==> src/rtl/tx_pkg.sv <==
// -----------------------------------------------------------------------------
// tx_pkg
// Shared types and constants for the transmission (1/t) sequencer slice.
//   tx_state_e   : sequencer state encoding (INIT, READY, RUN, DRAIN)
//   LUT_AW/DW    : reciprocal LUT address / data width
//   TINV_W       : width of the datapath one_by_t result
//   RECIP_NUM    : numerator of the reciprocal table, floor(RECIP_NUM/(a+1))
//   DIV_QW/DW    : serial divider quotient / divisor widths
//   recip_sat()  : clamps a 13-bit quotient into the 12-bit LUT word
// -----------------------------------------------------------------------------
package tx_pkg;

   typedef enum logic [1:0] {
      INIT  = 2'd0,
      READY = 2'd1,
      RUN   = 2'd2,
      DRAIN = 2'd3
   } tx_state_e;

   localparam int LUT_AW      = 8;
   localparam int LUT_DW      = 12;
   localparam int LUT_ENTRIES = 1 << LUT_AW;
   localparam int TINV_W      = 11;
   localparam int RECIP_NUM   = 4096;
   localparam int RECIP_MAX   = (1 << LUT_DW) - 1;
   localparam int DIV_QW      = 13;
   localparam int DIV_DW      = 9;

   // Only a=0 yields 4096, which does not fit the 12-bit table word.
   function automatic logic [LUT_DW-1:0] recip_sat(input logic [DIV_QW-1:0] q);
      return (q > DIV_QW'(RECIP_MAX)) ? {LUT_DW{1'b1}} : q[LUT_DW-1:0];
   endfunction

endpackage

==> src/rtl/tx_lut_sequencer_if.sv <==
// -----------------------------------------------------------------------------
// tx_lut_sequencer_if
// Handshake bundle around the sequencer.
//   s_valid / s_ready : pixel admission from the dark-channel stage
//   m_valid / m_ready : result hand-off to the radiance-recovery stage
//   m_data            : one_by_t result at the head of the result FIFO
// Modports:
//   slave  : the sequencer (accepts pixels, sources results)
//   master : the surrounding environment (offers pixels, sinks results)
// -----------------------------------------------------------------------------
interface tx_lut_sequencer_if;
   import tx_pkg::*;

   logic              s_valid;
   logic              s_ready;
   logic              m_valid;
   logic              m_ready;
   logic [TINV_W-1:0] m_data;

   modport slave (
      input  s_valid,
      input  m_ready,
      output s_ready,
      output m_valid,
      output m_data
   );

   modport master (
      output s_valid,
      output m_ready,
      input  s_ready,
      input  m_valid,
      input  m_data
   );

endinterface

==> src/rtl/recip_div_serial.sv <==
// -----------------------------------------------------------------------------
// recip_div_serial
// Restoring serial divider, one quotient bit per cycle, DIV_QW cycles total.
// The i_start cycle already performs the first iteration, so the quotient is
// complete after DIV_QW clocks and o_done pulses on the following cycle.
// Ports:
//   i_clk, i_rst_n : clock, asynchronous active-low reset
//   i_start        : begin a division (operands sampled this cycle)
//   i_dividend     : DIV_QW-bit dividend
//   i_divisor      : DIV_DW-bit non-zero divisor
//   o_busy         : iterations still pending
//   o_done         : one-cycle pulse, o_quot valid (held until next start)
//   o_quot         : DIV_QW-bit quotient
// -----------------------------------------------------------------------------
module recip_div_serial
   import tx_pkg::*;
(
   input  logic              i_clk,
   input  logic              i_rst_n,
   input  logic              i_start,
   input  logic [DIV_QW-1:0] i_dividend,
   input  logic [DIV_DW-1:0] i_divisor,
   output logic              o_busy,
   output logic              o_done,
   output logic [DIV_QW-1:0] o_quot
);

   localparam int CNT_W = $clog2(DIV_QW) + 1;

   logic              busy_q;
   logic              done_q;
   logic [CNT_W-1:0]  cnt_q;
   logic [DIV_DW-1:0] rem_q;
   logic [DIV_DW-1:0] dvs_q;
   logic [DIV_QW-1:0] quot_q;

   logic [DIV_DW-1:0] rem_cur;
   logic [DIV_DW-1:0] dvs_cur;
   logic [DIV_QW-1:0] quot_cur;
   logic [DIV_DW:0]   rem_sh;
   logic [DIV_DW-1:0] rem_d;
   logic [DIV_QW-1:0] quot_d;

   // One restoring step. On start the fresh operands feed the step directly.
   // Remainder stays below the divisor (<= 256), so 9 bits hold it and the
   // 9-bit modular subtraction below is exact.
   always_comb begin
      rem_cur  = i_start ? '0         : rem_q;
      quot_cur = i_start ? i_dividend : quot_q;
      dvs_cur  = i_start ? i_divisor  : dvs_q;
      rem_sh   = {rem_cur, quot_cur[DIV_QW-1]};
      rem_d    = rem_sh[DIV_DW-1:0];
      quot_d   = {quot_cur[DIV_QW-2:0], 1'b0};
      if (rem_sh >= {1'b0, dvs_cur}) begin
         rem_d     = rem_sh[DIV_DW-1:0] - dvs_cur;
         quot_d[0] = 1'b1;
      end
   end

   always_ff @(posedge i_clk or negedge i_rst_n) begin
      if (!i_rst_n) begin
         busy_q <= 1'b0;
         done_q <= 1'b0;
         cnt_q  <= '0;
         rem_q  <= '0;
         dvs_q  <= '0;
         quot_q <= '0;
      end else begin
         done_q <= 1'b0;
         if (i_start) begin
            busy_q <= 1'b1;
            cnt_q  <= CNT_W'(DIV_QW - 1);
            rem_q  <= rem_d;
            quot_q <= quot_d;
            dvs_q  <= i_divisor;
         end else if (busy_q) begin
            rem_q  <= rem_d;
            quot_q <= quot_d;
            cnt_q  <= cnt_q - CNT_W'(1);
            if (cnt_q == CNT_W'(1)) begin
               busy_q <= 1'b0;
               done_q <= 1'b1;
            end
         end
      end
   end

   assign o_busy = busy_q;
   assign o_done = done_q;
   assign o_quot = quot_q;

endmodule

==> src/rtl/tx_lut_sequencer.sv <==
// -----------------------------------------------------------------------------
// tx_lut_sequencer
// Controller for the 1/t datapath. After reset it fills the 256-entry
// reciprocal LUTs with floor(4096/(a+1)) (saturated to 4095), then admits one
// frame of pixels into the fixed-latency datapath under credit control and
// buffers the one_by_t results so a downstream stall never loses one.
// Ports:
//   i_clk, i_rst_n   : clock, asynchronous active-low reset
//   i_start          : begin a frame (READY only)
//   i_reload         : rebuild the LUT (READY only, beats i_start)
//   o_lut_we/addr/din: shared write bus to the R/G/B LUT RAMs
//   o_lut_ready      : LUT contents valid
//   bus              : pixel (s_*) and result (m_*) handshakes
//   o_dp_issue       : datapath input register enable (= accepted pixel)
//   i_dp_tinv        : datapath result, valid PIPE_LAT cycles after issue
//   o_busy           : not in READY
//   o_done           : one-cycle pulse when the frame has fully drained
// -----------------------------------------------------------------------------
module tx_lut_sequencer
   import tx_pkg::*;
#(
   parameter int PIPE_LAT     = 4,
   parameter int FIFO_DEPTH   = 8,
   parameter int FRAME_PIXELS = 307200
) (
   input  logic                i_clk,
   input  logic                i_rst_n,
   input  logic                i_start,
   input  logic                i_reload,
   output logic                o_lut_we,
   output logic [LUT_AW-1:0]   o_lut_addr,
   output logic [LUT_DW-1:0]   o_lut_din,
   output logic                o_lut_ready,
   tx_lut_sequencer_if.slave   bus,
   output logic                o_dp_issue,
   input  logic [TINV_W-1:0]   i_dp_tinv,
   output logic                o_busy,
   output logic                o_done
);

   localparam int PW  = (FIFO_DEPTH > 1) ? $clog2(FIFO_DEPTH) : 1;
   localparam int CW  = $clog2(FIFO_DEPTH) + 1;
   localparam int PCW = (FRAME_PIXELS > 1) ? $clog2(FRAME_PIXELS) : 1;

   tx_state_e         state_q, state_d;
   logic [LUT_AW-1:0] addr_q, addr_d;
   logic [PCW-1:0]    pix_q, pix_d;
   logic [PIPE_LAT-1:0] vld_q, vld_d;

   logic [TINV_W-1:0] fifo_mem_q [FIFO_DEPTH];
   logic [PW-1:0]     wr_ptr_q, wr_ptr_d;
   logic [PW-1:0]     rd_ptr_q, rd_ptr_d;
   logic [CW-1:0]     fifo_cnt_q, fifo_cnt_d;
   logic [CW-1:0]     inflight;

   logic              div_start;
   logic              div_busy;
   logic              div_done;
   logic [DIV_QW-1:0] div_quot;
   logic [DIV_DW-1:0] divisor;

   logic s_ready, issue, push, pop, m_valid, credit_ok, lut_we, done;

   function automatic logic [PW-1:0] ptr_inc(input logic [PW-1:0] p);
      return (p == PW'(FIFO_DEPTH - 1)) ? '0 : p + PW'(1);
   endfunction

   // ---------------------------------------------------------------- divider
   assign divisor = DIV_DW'(addr_q) + DIV_DW'(1);

   recip_div_serial u_div (
      .i_clk      (i_clk),
      .i_rst_n    (i_rst_n),
      .i_start    (div_start),
      .i_dividend (DIV_QW'(RECIP_NUM)),
      .i_divisor  (divisor),
      .o_busy     (div_busy),
      .o_done     (div_done),
      .o_quot     (div_quot)
   );

   // ---------------------------------------------------------------- credits
   // Every issued pixel holds a credit until it leaves the FIFO, so the tail
   // of the valid shift register can never push into a full FIFO.
   always_comb begin
      inflight = '0;
      for (int i = 0; i < PIPE_LAT; i++) begin
         inflight = inflight + CW'(vld_q[i]);
      end
   end

   assign credit_ok = ({1'b0, inflight} + {1'b0, fifo_cnt_q}) < (CW+1)'(FIFO_DEPTH);
   assign s_ready   = (state_q == RUN) && credit_ok;
   assign issue     = bus.s_valid && s_ready;

   assign vld_d[0] = issue;
   for (genvar gi = 1; gi < PIPE_LAT; gi++) begin : g_vld
      assign vld_d[gi] = vld_q[gi-1];
   end

   // ---------------------------------------------------------------- FIFO
   assign push    = vld_q[PIPE_LAT-1];
   assign m_valid = (fifo_cnt_q != '0);
   assign pop     = m_valid && bus.m_ready;

   always_comb begin
      wr_ptr_d   = wr_ptr_q;
      rd_ptr_d   = rd_ptr_q;
      fifo_cnt_d = fifo_cnt_q;
      if (push) wr_ptr_d = ptr_inc(wr_ptr_q);
      if (pop)  rd_ptr_d = ptr_inc(rd_ptr_q);
      case ({push, pop})
         2'b10:   fifo_cnt_d = fifo_cnt_q + CW'(1);
         2'b01:   fifo_cnt_d = fifo_cnt_q - CW'(1);
         default: fifo_cnt_d = fifo_cnt_q;
      endcase
   end

   always_ff @(posedge i_clk) begin
      if (push) fifo_mem_q[wr_ptr_q] <= i_dp_tinv;
   end

   // ---------------------------------------------------------------- FSM
   always_comb begin
      state_d   = state_q;
      addr_d    = addr_q;
      pix_d     = pix_q;
      div_start = 1'b0;
      lut_we    = 1'b0;
      done      = 1'b0;
      case (state_q)
         INIT: begin
            // Each entry: 13 divide cycles, then one write cycle.
            div_start = !div_busy && !div_done;
            if (div_done) begin
               lut_we = 1'b1;
               addr_d = addr_q + LUT_AW'(1);
               if (addr_q == LUT_AW'(LUT_ENTRIES - 1)) state_d = READY;
            end
         end
         READY: begin
            if (i_reload) begin
               state_d = INIT;
               addr_d  = '0;
            end else if (i_start) begin
               state_d = RUN;
               pix_d   = '0;
            end
         end
         RUN: begin
            if (issue) begin
               pix_d = pix_q + PCW'(1);
               if (pix_q == PCW'(FRAME_PIXELS - 1)) state_d = DRAIN;
            end
         end
         DRAIN: begin
            if ((inflight == '0) && (fifo_cnt_q == '0)) begin
               state_d = READY;
               done    = 1'b1;
            end
         end
         default: state_d = INIT;
      endcase
   end

   always_ff @(posedge i_clk or negedge i_rst_n) begin
      if (!i_rst_n) begin
         state_q    <= INIT;
         addr_q     <= '0;
         pix_q      <= '0;
         vld_q      <= '0;
         wr_ptr_q   <= '0;
         rd_ptr_q   <= '0;
         fifo_cnt_q <= '0;
      end else begin
         state_q    <= state_d;
         addr_q     <= addr_d;
         pix_q      <= pix_d;
         vld_q      <= vld_d;
         wr_ptr_q   <= wr_ptr_d;
         rd_ptr_q   <= rd_ptr_d;
         fifo_cnt_q <= fifo_cnt_d;
      end
   end

   // ---------------------------------------------------------------- outputs
   assign o_lut_we    = lut_we;
   assign o_lut_addr  = addr_q;
   assign o_lut_din   = recip_sat(div_quot);
   assign o_lut_ready = (state_q != INIT);
   assign o_dp_issue  = issue;
   assign o_busy      = (state_q != READY);
   assign o_done      = done;

   assign bus.s_ready = s_ready;
   assign bus.m_valid = m_valid;
   // Gated so the bus reads zero while empty (storage is not reset).
   assign bus.m_data  = m_valid ? fifo_mem_q[rd_ptr_q] : '0;

endmodule
==> src/flat_wrapper.sv <==
// flat-port wrapper written by rule: the top's interface ports become plain ports
module tx_lut_sequencer_flat import tx_pkg::*;
#(
   parameter int PIPE_LAT     = 4,
   parameter int FIFO_DEPTH   = 8,
   parameter int FRAME_PIXELS = 307200
)
  (i_clk, i_rst_n, i_start, i_reload, o_lut_we, o_lut_addr, o_lut_din, o_lut_ready, o_dp_issue, i_dp_tinv, o_busy, o_done, bus_s_valid, bus_m_ready, bus_s_ready, bus_m_valid, bus_m_data);
  tx_lut_sequencer_if bus_i ();
  input  logic i_clk;
  input  logic i_rst_n;
  input  logic i_start;
  input  logic i_reload;
  output logic o_lut_we;
  output logic [LUT_AW-1:0] o_lut_addr;
  output logic [LUT_DW-1:0] o_lut_din;
  output logic o_lut_ready;
  output logic o_dp_issue;
  input  logic [TINV_W-1:0] i_dp_tinv;
  output logic o_busy;
  output logic o_done;
  input wire logic [$bits(bus_i.s_valid)-1:0] bus_s_valid;
  input wire logic [$bits(bus_i.m_ready)-1:0] bus_m_ready;
  output wire logic [$bits(bus_i.s_ready)-1:0] bus_s_ready;
  output wire logic [$bits(bus_i.m_valid)-1:0] bus_m_valid;
  output wire logic [$bits(bus_i.m_data)-1:0] bus_m_data;
  assign bus_i.s_valid = bus_s_valid;
  assign bus_i.m_ready = bus_m_ready;
  assign bus_s_ready = bus_i.s_ready;
  assign bus_m_valid = bus_i.m_valid;
  assign bus_m_data = bus_i.m_data;
  tx_lut_sequencer #(.PIPE_LAT(PIPE_LAT), .FIFO_DEPTH(FIFO_DEPTH), .FRAME_PIXELS(FRAME_PIXELS)) u_core (.i_clk(i_clk), .i_rst_n(i_rst_n), .i_start(i_start), .i_reload(i_reload), .o_lut_we(o_lut_we), .o_lut_addr(o_lut_addr), .o_lut_din(o_lut_din), .o_lut_ready(o_lut_ready), .bus(bus_i), .o_dp_issue(o_dp_issue), .i_dp_tinv(i_dp_tinv), .o_busy(o_busy), .o_done(o_done));
endmodule
==> config.mk <==
export PLATFORM = ihp-sg13g2
export DESIGN_NAME = tx_lut_sequencer_flat
export DESIGN_NICKNAME = d
export VERILOG_FILES = /design/src/rtl/tx_pkg.sv /design/src/rtl/tx_lut_sequencer_if.sv /design/src/rtl/recip_div_serial.sv /design/src/rtl/tx_lut_sequencer.sv /design/src/flat_wrapper.sv
export SDC_FILE = /design/constraint.sdc
export NUM_CORES = 1
export LEC_CHECK = 0
export ABC_CLOCK_PERIOD_IN_PS = 2500
export BUFFER_PORTS_ARGS = -buffer_cell sg13g2_buf_2
export CORE_MARGIN = 17
export CORE_UTILIZATION = 65
export CTS_CLUSTER_SIZE = 6
export DETAILED_ROUTE_END_ITERATION = 8
export GPL_TIMING_DRIVEN = 0
export HOLD_SLACK_MARGIN = 0.1
export PLACE_DENSITY = 0.88
export SLEW_MARGIN = 10
export SYNTH_ARGS = -nofsm -noshare
export SYNTH_HDL_FRONTEND = slang
export SYNTH_SLANG_ARGS = --single-unit
==> constraint.sdc <==
create_clock -name i_clk -period 2.5 [get_ports i_clk]
set_input_delay 0.375 -clock i_clk [delete_from_list [all_inputs] [get_ports i_clk]]
set_output_delay 0.375 -clock i_clk [all_outputs]
set_load 0.03 [all_outputs]
Word level (Yosys, flattened, before mapping)
Memory sizes are Yosys's and may differ from the RTL's.
Cells that the tools add are included.

storage, ports and cells
  flip-flop bits (word level) = 81
  bits in writable memories = 88
  input port bits = 17
  output and inout port bits = 38
  word-level logic and storage cells = 113
  memories = 1

memories
  name               words  bits a word  read ports  clocked after Yosys merged registers in  wr ports  RTL line                text
  u_core.fifo_mem_q  8      11           1           0                                        1         tx_lut_sequencer.sv:50  logic [TINV_W-1:0] fifo_mem_q [FIFO_DEPTH];

operators by class
  add/sub/neg operators = 13
  magnitude comparators = 3
  equality and inequality tests = 20
  multiplexer cells = 44
  reduce and logical (&&, ||, !) cells = 19

operators by type and width
  cell                   count
  $mux 19                3
  $mux 9                 5
  $mux 13                3
  $pmux 19 s2            1
  $add 19x1->19 const B  1
  $eq 19x19->1 const B   1
  $mux 8                 2
  $pmux 8 s2             1
  $mux 1                 14
  $mux 2                 7
  $gt 13x12->1 const B   1
  $mux 12                1
  $ne 2x2->1 const B     6
  $mux 11                1
  $ge 10x9->1            1
  $mux 5                 2
  $reduce_bool 2->1      5
  $add 8x1->9 const B    1
  $sub 9x9->9            1
  $add 4x1->4            2
  $add 8x1->8 const B    1
  $eq 8x8->1 const B     1
  $logic_not 4->1        2
  $pmux 2 s4             1
  other kinds (22)       35

Longest topological paths before layout
  word-level depth = 9
  mapped depth = 12
  depth with buffers taken out = 9

Cells and area by module
A second synthesis with hierarchy kept.

second synthesis, totals
  cells, all modules = 842
  area, all modules = 16048.0 um2

by module, submodules not included
  module            instances  cells an instance  area an instance (um2)  seq. area each (um2)
  tx_lut_sequencer  1          567                11893.4                 6417.5
  recip_div_serial  1          275                4154.6                  1861.6

Worst setup path after synthesis
OpenSTA, ideal clock, no wires.

  kind = register -> output
  start = register u_core.rd_ptr_q[0]
  end = output port bus_m_data[4]
  data arrival time = 1284 ps
  data required time = 2125 ps
  path slack = 841 ps
  cell stages (with the launch flop) = 6
  path buffers = 2
  cell sequence = dfrbpq_1 buf_1 buf_1 mux4_1 nand2b_1 a21oi_1

on the way
  cells in the longest elaborated chain, start to end = 2

RTL lines
  item                    RTL line                 text
  start, declared         tx_lut_sequencer.sv:52   logic [PW-1:0] rd_ptr_q, rd_ptr_d;
  start signal, assigned  tx_lut_sequencer.sv:181  rd_ptr_q <= rd_ptr_d;
  $mem_v2 8x11            n/a
  $mux 11                 tx_lut_sequencer.sv:198  assign bus.m_data = m_valid ? fifo_mem_q[rd_ptr_q] : '0;
  end, declared           flat_wrapper.sv:26       output wire logic [$bits(bus_i.m_data)-1:0] bus_m_data;

Every way passes these cells.

Final worst setup path
  start = register u_core.vld_q[3]
  end = output port o_dp_issue

on the way
  cells in the longest elaborated chain, start to end = 5

RTL lines
  item                    RTL line                 text
  start, declared         tx_lut_sequencer.sv:48   logic [PIPE_LAT-1:0] vld_q, vld_d;
  start signal, assigned  tx_lut_sequencer.sv:179  vld_q <= vld_d;
  $add 4x1->4             tx_lut_sequencer.sv:88   inflight = inflight + CW'(vld_q[i]);
  $add 4x4->5             tx_lut_sequencer.sv:92   assign credit_ok = ({1'b0, inflight} + {1'b0, fifo_cnt_q}) < (CW+1)'(FIFO_DEPTH);
  $lt 5x4->1              tx_lut_sequencer.sv:92
  $logic_and 1x1->1       tx_lut_sequencer.sv:93   assign s_ready = (state_q == RUN) && credit_ok;
  $logic_and 1x1->1       tx_lut_sequencer.sv:94   assign issue = bus.s_valid && s_ready;
  end, declared           flat_wrapper.sv:18       output logic o_dp_issue;

Every way passes these cells.

==> metrics.log <==
INFO  metric postLayoutCoreUtil = 0.7936
INFO  metric start_kind = register
INFO  metric drv_fanout = 1
INFO  metric rows = 40
INFO  metric route.detailed.wl_per_inst = between 20 and 30 um
INFO  metric postSynthRegisterBits = 169
INFO  metric numCtsBuffers = just under 50
INFO  metric layout-drive-gt1-share = 0.1169
INFO  metric synth_area_leaders = sg13g2_dfrbpq_1 53%, sg13g2_mux2_1 10%, sg13g2_mux4_1 5.4%
INFO  metric post-route-drc-count = 0
INFO  metric cts_htree_levels = 5
INFO  metric antenna-diode-count = 0
INFO  metric drv.max_cap_violation_count = 0
INFO  metric final.setup.tns = 0 ns
INFO  metric detail_route.wirelength.metal2 = approximately 16000 um
INFO  metric routed-wl-metal3 = between 10000 and 15000 um
INFO  metric fin_skew = 0.01033 ns
INFO  metric drt-total-wl = slightly above 30000 um
INFO  metric final_max_slew_viol_count = 0
INFO  metric ioPinCount = between 50 and 60
INFO  metric yosys_most_used_dff = sg13g2_dfrbpq_1
INFO  metric number_of_optimization_iterations_in_the_first_detailed_route_pass = 4
INFO  metric synth_sequential_area_ratio = 0.5307
INFO  metric starting_density_of_the_core = 0.6676
INFO  metric synth.lib_cells_used.distinct = 35
INFO  metric synth_top_area_frac = 0.5307
INFO  metric finish.cell_count_without_fillers = around 1000
INFO  metric power.ir.vdd_worst = a little over 9000 uV
INFO  metric detailroute.wirelength.metal4 = 1898 um
INFO  metric detailedPlacementHpwl = slightly above 20000 um
INFO  metric power_per_cell_area = about 690 nW/um^2
INFO  metric setup.worst_path.class = reg -> out
INFO  metric post_synth.cell_area_avg = 19.33 um^2
INFO  metric route.detailed.vias_per_inst = 6.492
INFO  metric floorplan.die.width = around 190 um
INFO  metric violations = max-fanout violations
INFO  metric die-height = between 150 and 200 um
INFO  metric p_total = 12.84 mW
INFO  metric timing.final.hold_violations = 0
INFO  metric ratio_of_final_minimum_period_to_clock_period = 0.9489
INFO  metric global_routing_usage_summed_across_all_routing_layers = 0.1162
INFO  metric coreArea = 23370 um^2
INFO  metric timing.final.ws_setup = around 0.13 ns
INFO  metric power_leakage = about 460 nW
INFO  metric first_global_vias = between 6000 and 7000
INFO  metric synth_largest_area_cell = sg13g2_dfrbpq_1
INFO  metric outcome = complete, but fails checks
INFO  metric timing.final.crit_period = 2.372 ns
INFO  metric worstPathMaxFanout = 8
INFO  metric tightestPinTransition = around 0.37 ns
INFO  metric floorplan.die_area = approximately 36000 um^2
INFO  metric detail_route.iter0.violations = about 430
INFO  metric worst_ep_arrival_time = approximately 2.0 ns
INFO  metric max_slew_headroom_at_the_worst_pin = 0.8510
INFO  metric syn-cell-area = ~16000 um^2
INFO  metric grt_antenna_before_repair = 0
INFO  metric place_worst_setup_slack = between 0.4 and 0.5 ns
INFO  metric area.growth.synth_to_final = 18.87%
INFO  metric grt_pass1_wl = roughly 48000 um
INFO  metric postRouteAntennaNets = 0
INFO  metric grt_start_max_net_pins = 17
INFO  metric hp-class = in -> reg
INFO  metric maxClockFrequency = roughly 420 MHz
INFO  metric report.final.setup_viol = 0
INFO  metric buffer_type_at_the_clock_tree_root = sg13g2_buf_8
INFO  metric clock_tree_from_tritoncts = built
INFO  metric ctsHoldBuffers = 0
INFO  metric cts.sinks = ~170
INFO  metric portBuffers = 43
INFO  metric grt_setup_unrepaired = no
INFO  metric clk_pin_slew = about 0.030 ns
INFO  metric synth_cells = 807
INFO  metric yosys_warnings = 1
INFO  metric route.vias.total = approximately 6800
INFO  metric nets = 1054
INFO  metric placedCellCount = 986
INFO  metric worstPathRequired = roughly 2.1 ns
INFO  metric num_tap_cells = 0
INFO  metric gp_congestion = approximately 0.48
INFO  metric worst_skew_pair.late_latency = between 0.3 and 0.4 ns
INFO  metric end_kind = output port
INFO  metric grt_remaining_overflow = 0
INFO  metric cts_max_path_buffers = 3
## Yosys cell counts (all sizes together), types with 9 or more instances
library cell	n
nand2b	27
dfrbpq	169
nand3	14
and2	10
nor2b	11
a22oi	23
buf	71
nand2	57
nor2	46
a21oi	47
inv	39
or2	18
mux2	90
xnor2	21
mux4	22
o21ai	73
nor3	9
## final timing paths
| kind | start | end | slack [ns] | depth (start not counted) |
|---|---|---|---|---|
| worst max-delay path | u_core.vld_q[3]$_DFF_PN0_ | o_dp_issue | 0.13 | 10 |
| worst min register to register | u_core.vld_q[1]$_DFF_PN0_ | u_core.vld_q[2]$_DFF_PN0_ | 0.23 | 0 |
| worst min-delay path | i_start | u_core.state_q[0]$_DFFE_PN0P_ | 0.22 | 3 |
| worst max register to register | u_core.vld_q[3]$_DFF_PN0_ | u_core.pix_q[3]$_DFFE_PN0P_ | 0.45 | 14 |
| max in group asynchronous | i_rst_n | u_core.u_div.o_quot[0]$_DFFE_PN0P_ | 1.59 | 4 |
| min in group asynchronous | i_rst_n | u_core.u_div.dvs_q[4]$_DFF_PN0_ | 0.52 | 3 |
## cell families (layout without fill, tap and decap cells)
| logic type | after synthesis | after routing | synth area share |
|---|---|---|---|
| AOI/OAI and AO/OA | 158 | 158 | 0.09891 |
| xor gates and xnor gates | 29 | 29 | 0.02698 |
| buffers and inverters | 110 | 260 | 0.05454 |
| DFF | 169 | 169 | 0.5307 |
| muxes | 112 | 112 | 0.1584 |
| other | 1 | 88 | 0.0004652 |
| and+or+nand+nor | 228 | 228 | 0.1300 |
## flip-flops by register name, summed over array words and instances, names as in the netlist, 2 cells and up
signal / cells
u_core.u_div.o_quot: 13
u_core.fifo_cnt_q: 4
u_core.o_lut_addr: 8
u_core.u_div.dvs_q: 9
u_core.u_div.rem_q: 9
u_core.u_div.cnt_q: 5
u_core.state_q: 2
u_core.pix_q: 19
u_core.wr_ptr_q: 3
u_core.fifo_mem_q: 88
u_core.rd_ptr_q: 3
u_core.vld_q: 4
## what timing repair did
action | CTS | global route
endpoints found under the hold margin | 0 | 0
resized for setup | 1 | 2
setup buffers | 0 | 0
setup endpoints to repair | 2 | 8
## placed cells by master (no fill, tap or decap), drive strengths merged, types with 9 or more instances in the layout
cell,count
mux4,22
and2,10
xnor2,21
dfrbpq,169
o21ai,73
buf,212
mux2,90
or2,18
a22oi,23
nor3,9
nor2,46
nand3,14
nand2,57
inv,48
tiehi,88
nand2b,27
a21oi,47
nor2b,11
## report_power, final
part | internal (mW) | switching (mW)
logic | 1.97 | 2.24
registers | 5.31 | 0.517
clock network | 1.91 | 0.895
## per-stage QoR
| step | instance area (um^2) | hold slack [ns] |
|---|---|---|
| 2_1_floorplan | 16230 | 0.2007 |
| 3_3_place_gp | 16620 | 0.2058 |
| 3_5_place_dp | 16980 | 0.2156 |
| 4_1_cts | 18530 | 0.2189 |
| 5_1_grt | 18550 | 0.2220 |
| 6_report | 18550 | 0.2227 |
## worst max-delay path, stage by stage, from the launching register on
cell and delay [ns]:
sg13g2_dfrbpq_1 0.23, sg13g2_buf_2 0.12, sg13g2_buf_1 0.18, sg13g2_or2_1 0.14, sg13g2_o21ai_1 0.06, sg13g2_a221oi_1 0.24
sg13g2_or3_1 0.15, sg13g2_buf_2 0.12, sg13g2_inv_2 0.07, sg13g2_buf_1 0.15, sg13g2_buf_2 0.15
## cell type report
cell class,count,area (um^2)
Buffer,71,636.9
Clock buffer,49,1504
Clock inverter,9,48.99
Fill cell,831,4823
Inverter,39,214.1
Multi-Input combinational cell,527,6476
Sequential cell,169,8279
Tie cell,88,638.7
Timing Repair Buffer,92,749.3
## per-layer routing
metal | share of wire | up-vias | track usage
Metal5 | 0 | - | 0
Metal4 | 0.062 | 0 | 0.006728
Metal3 | 0.42 | 308 | 0.1741
Metal2 | 0.52 | 3127 | 0.2993
Metal1 | - | 3343 | -
(Power assumes the default switching activity.)
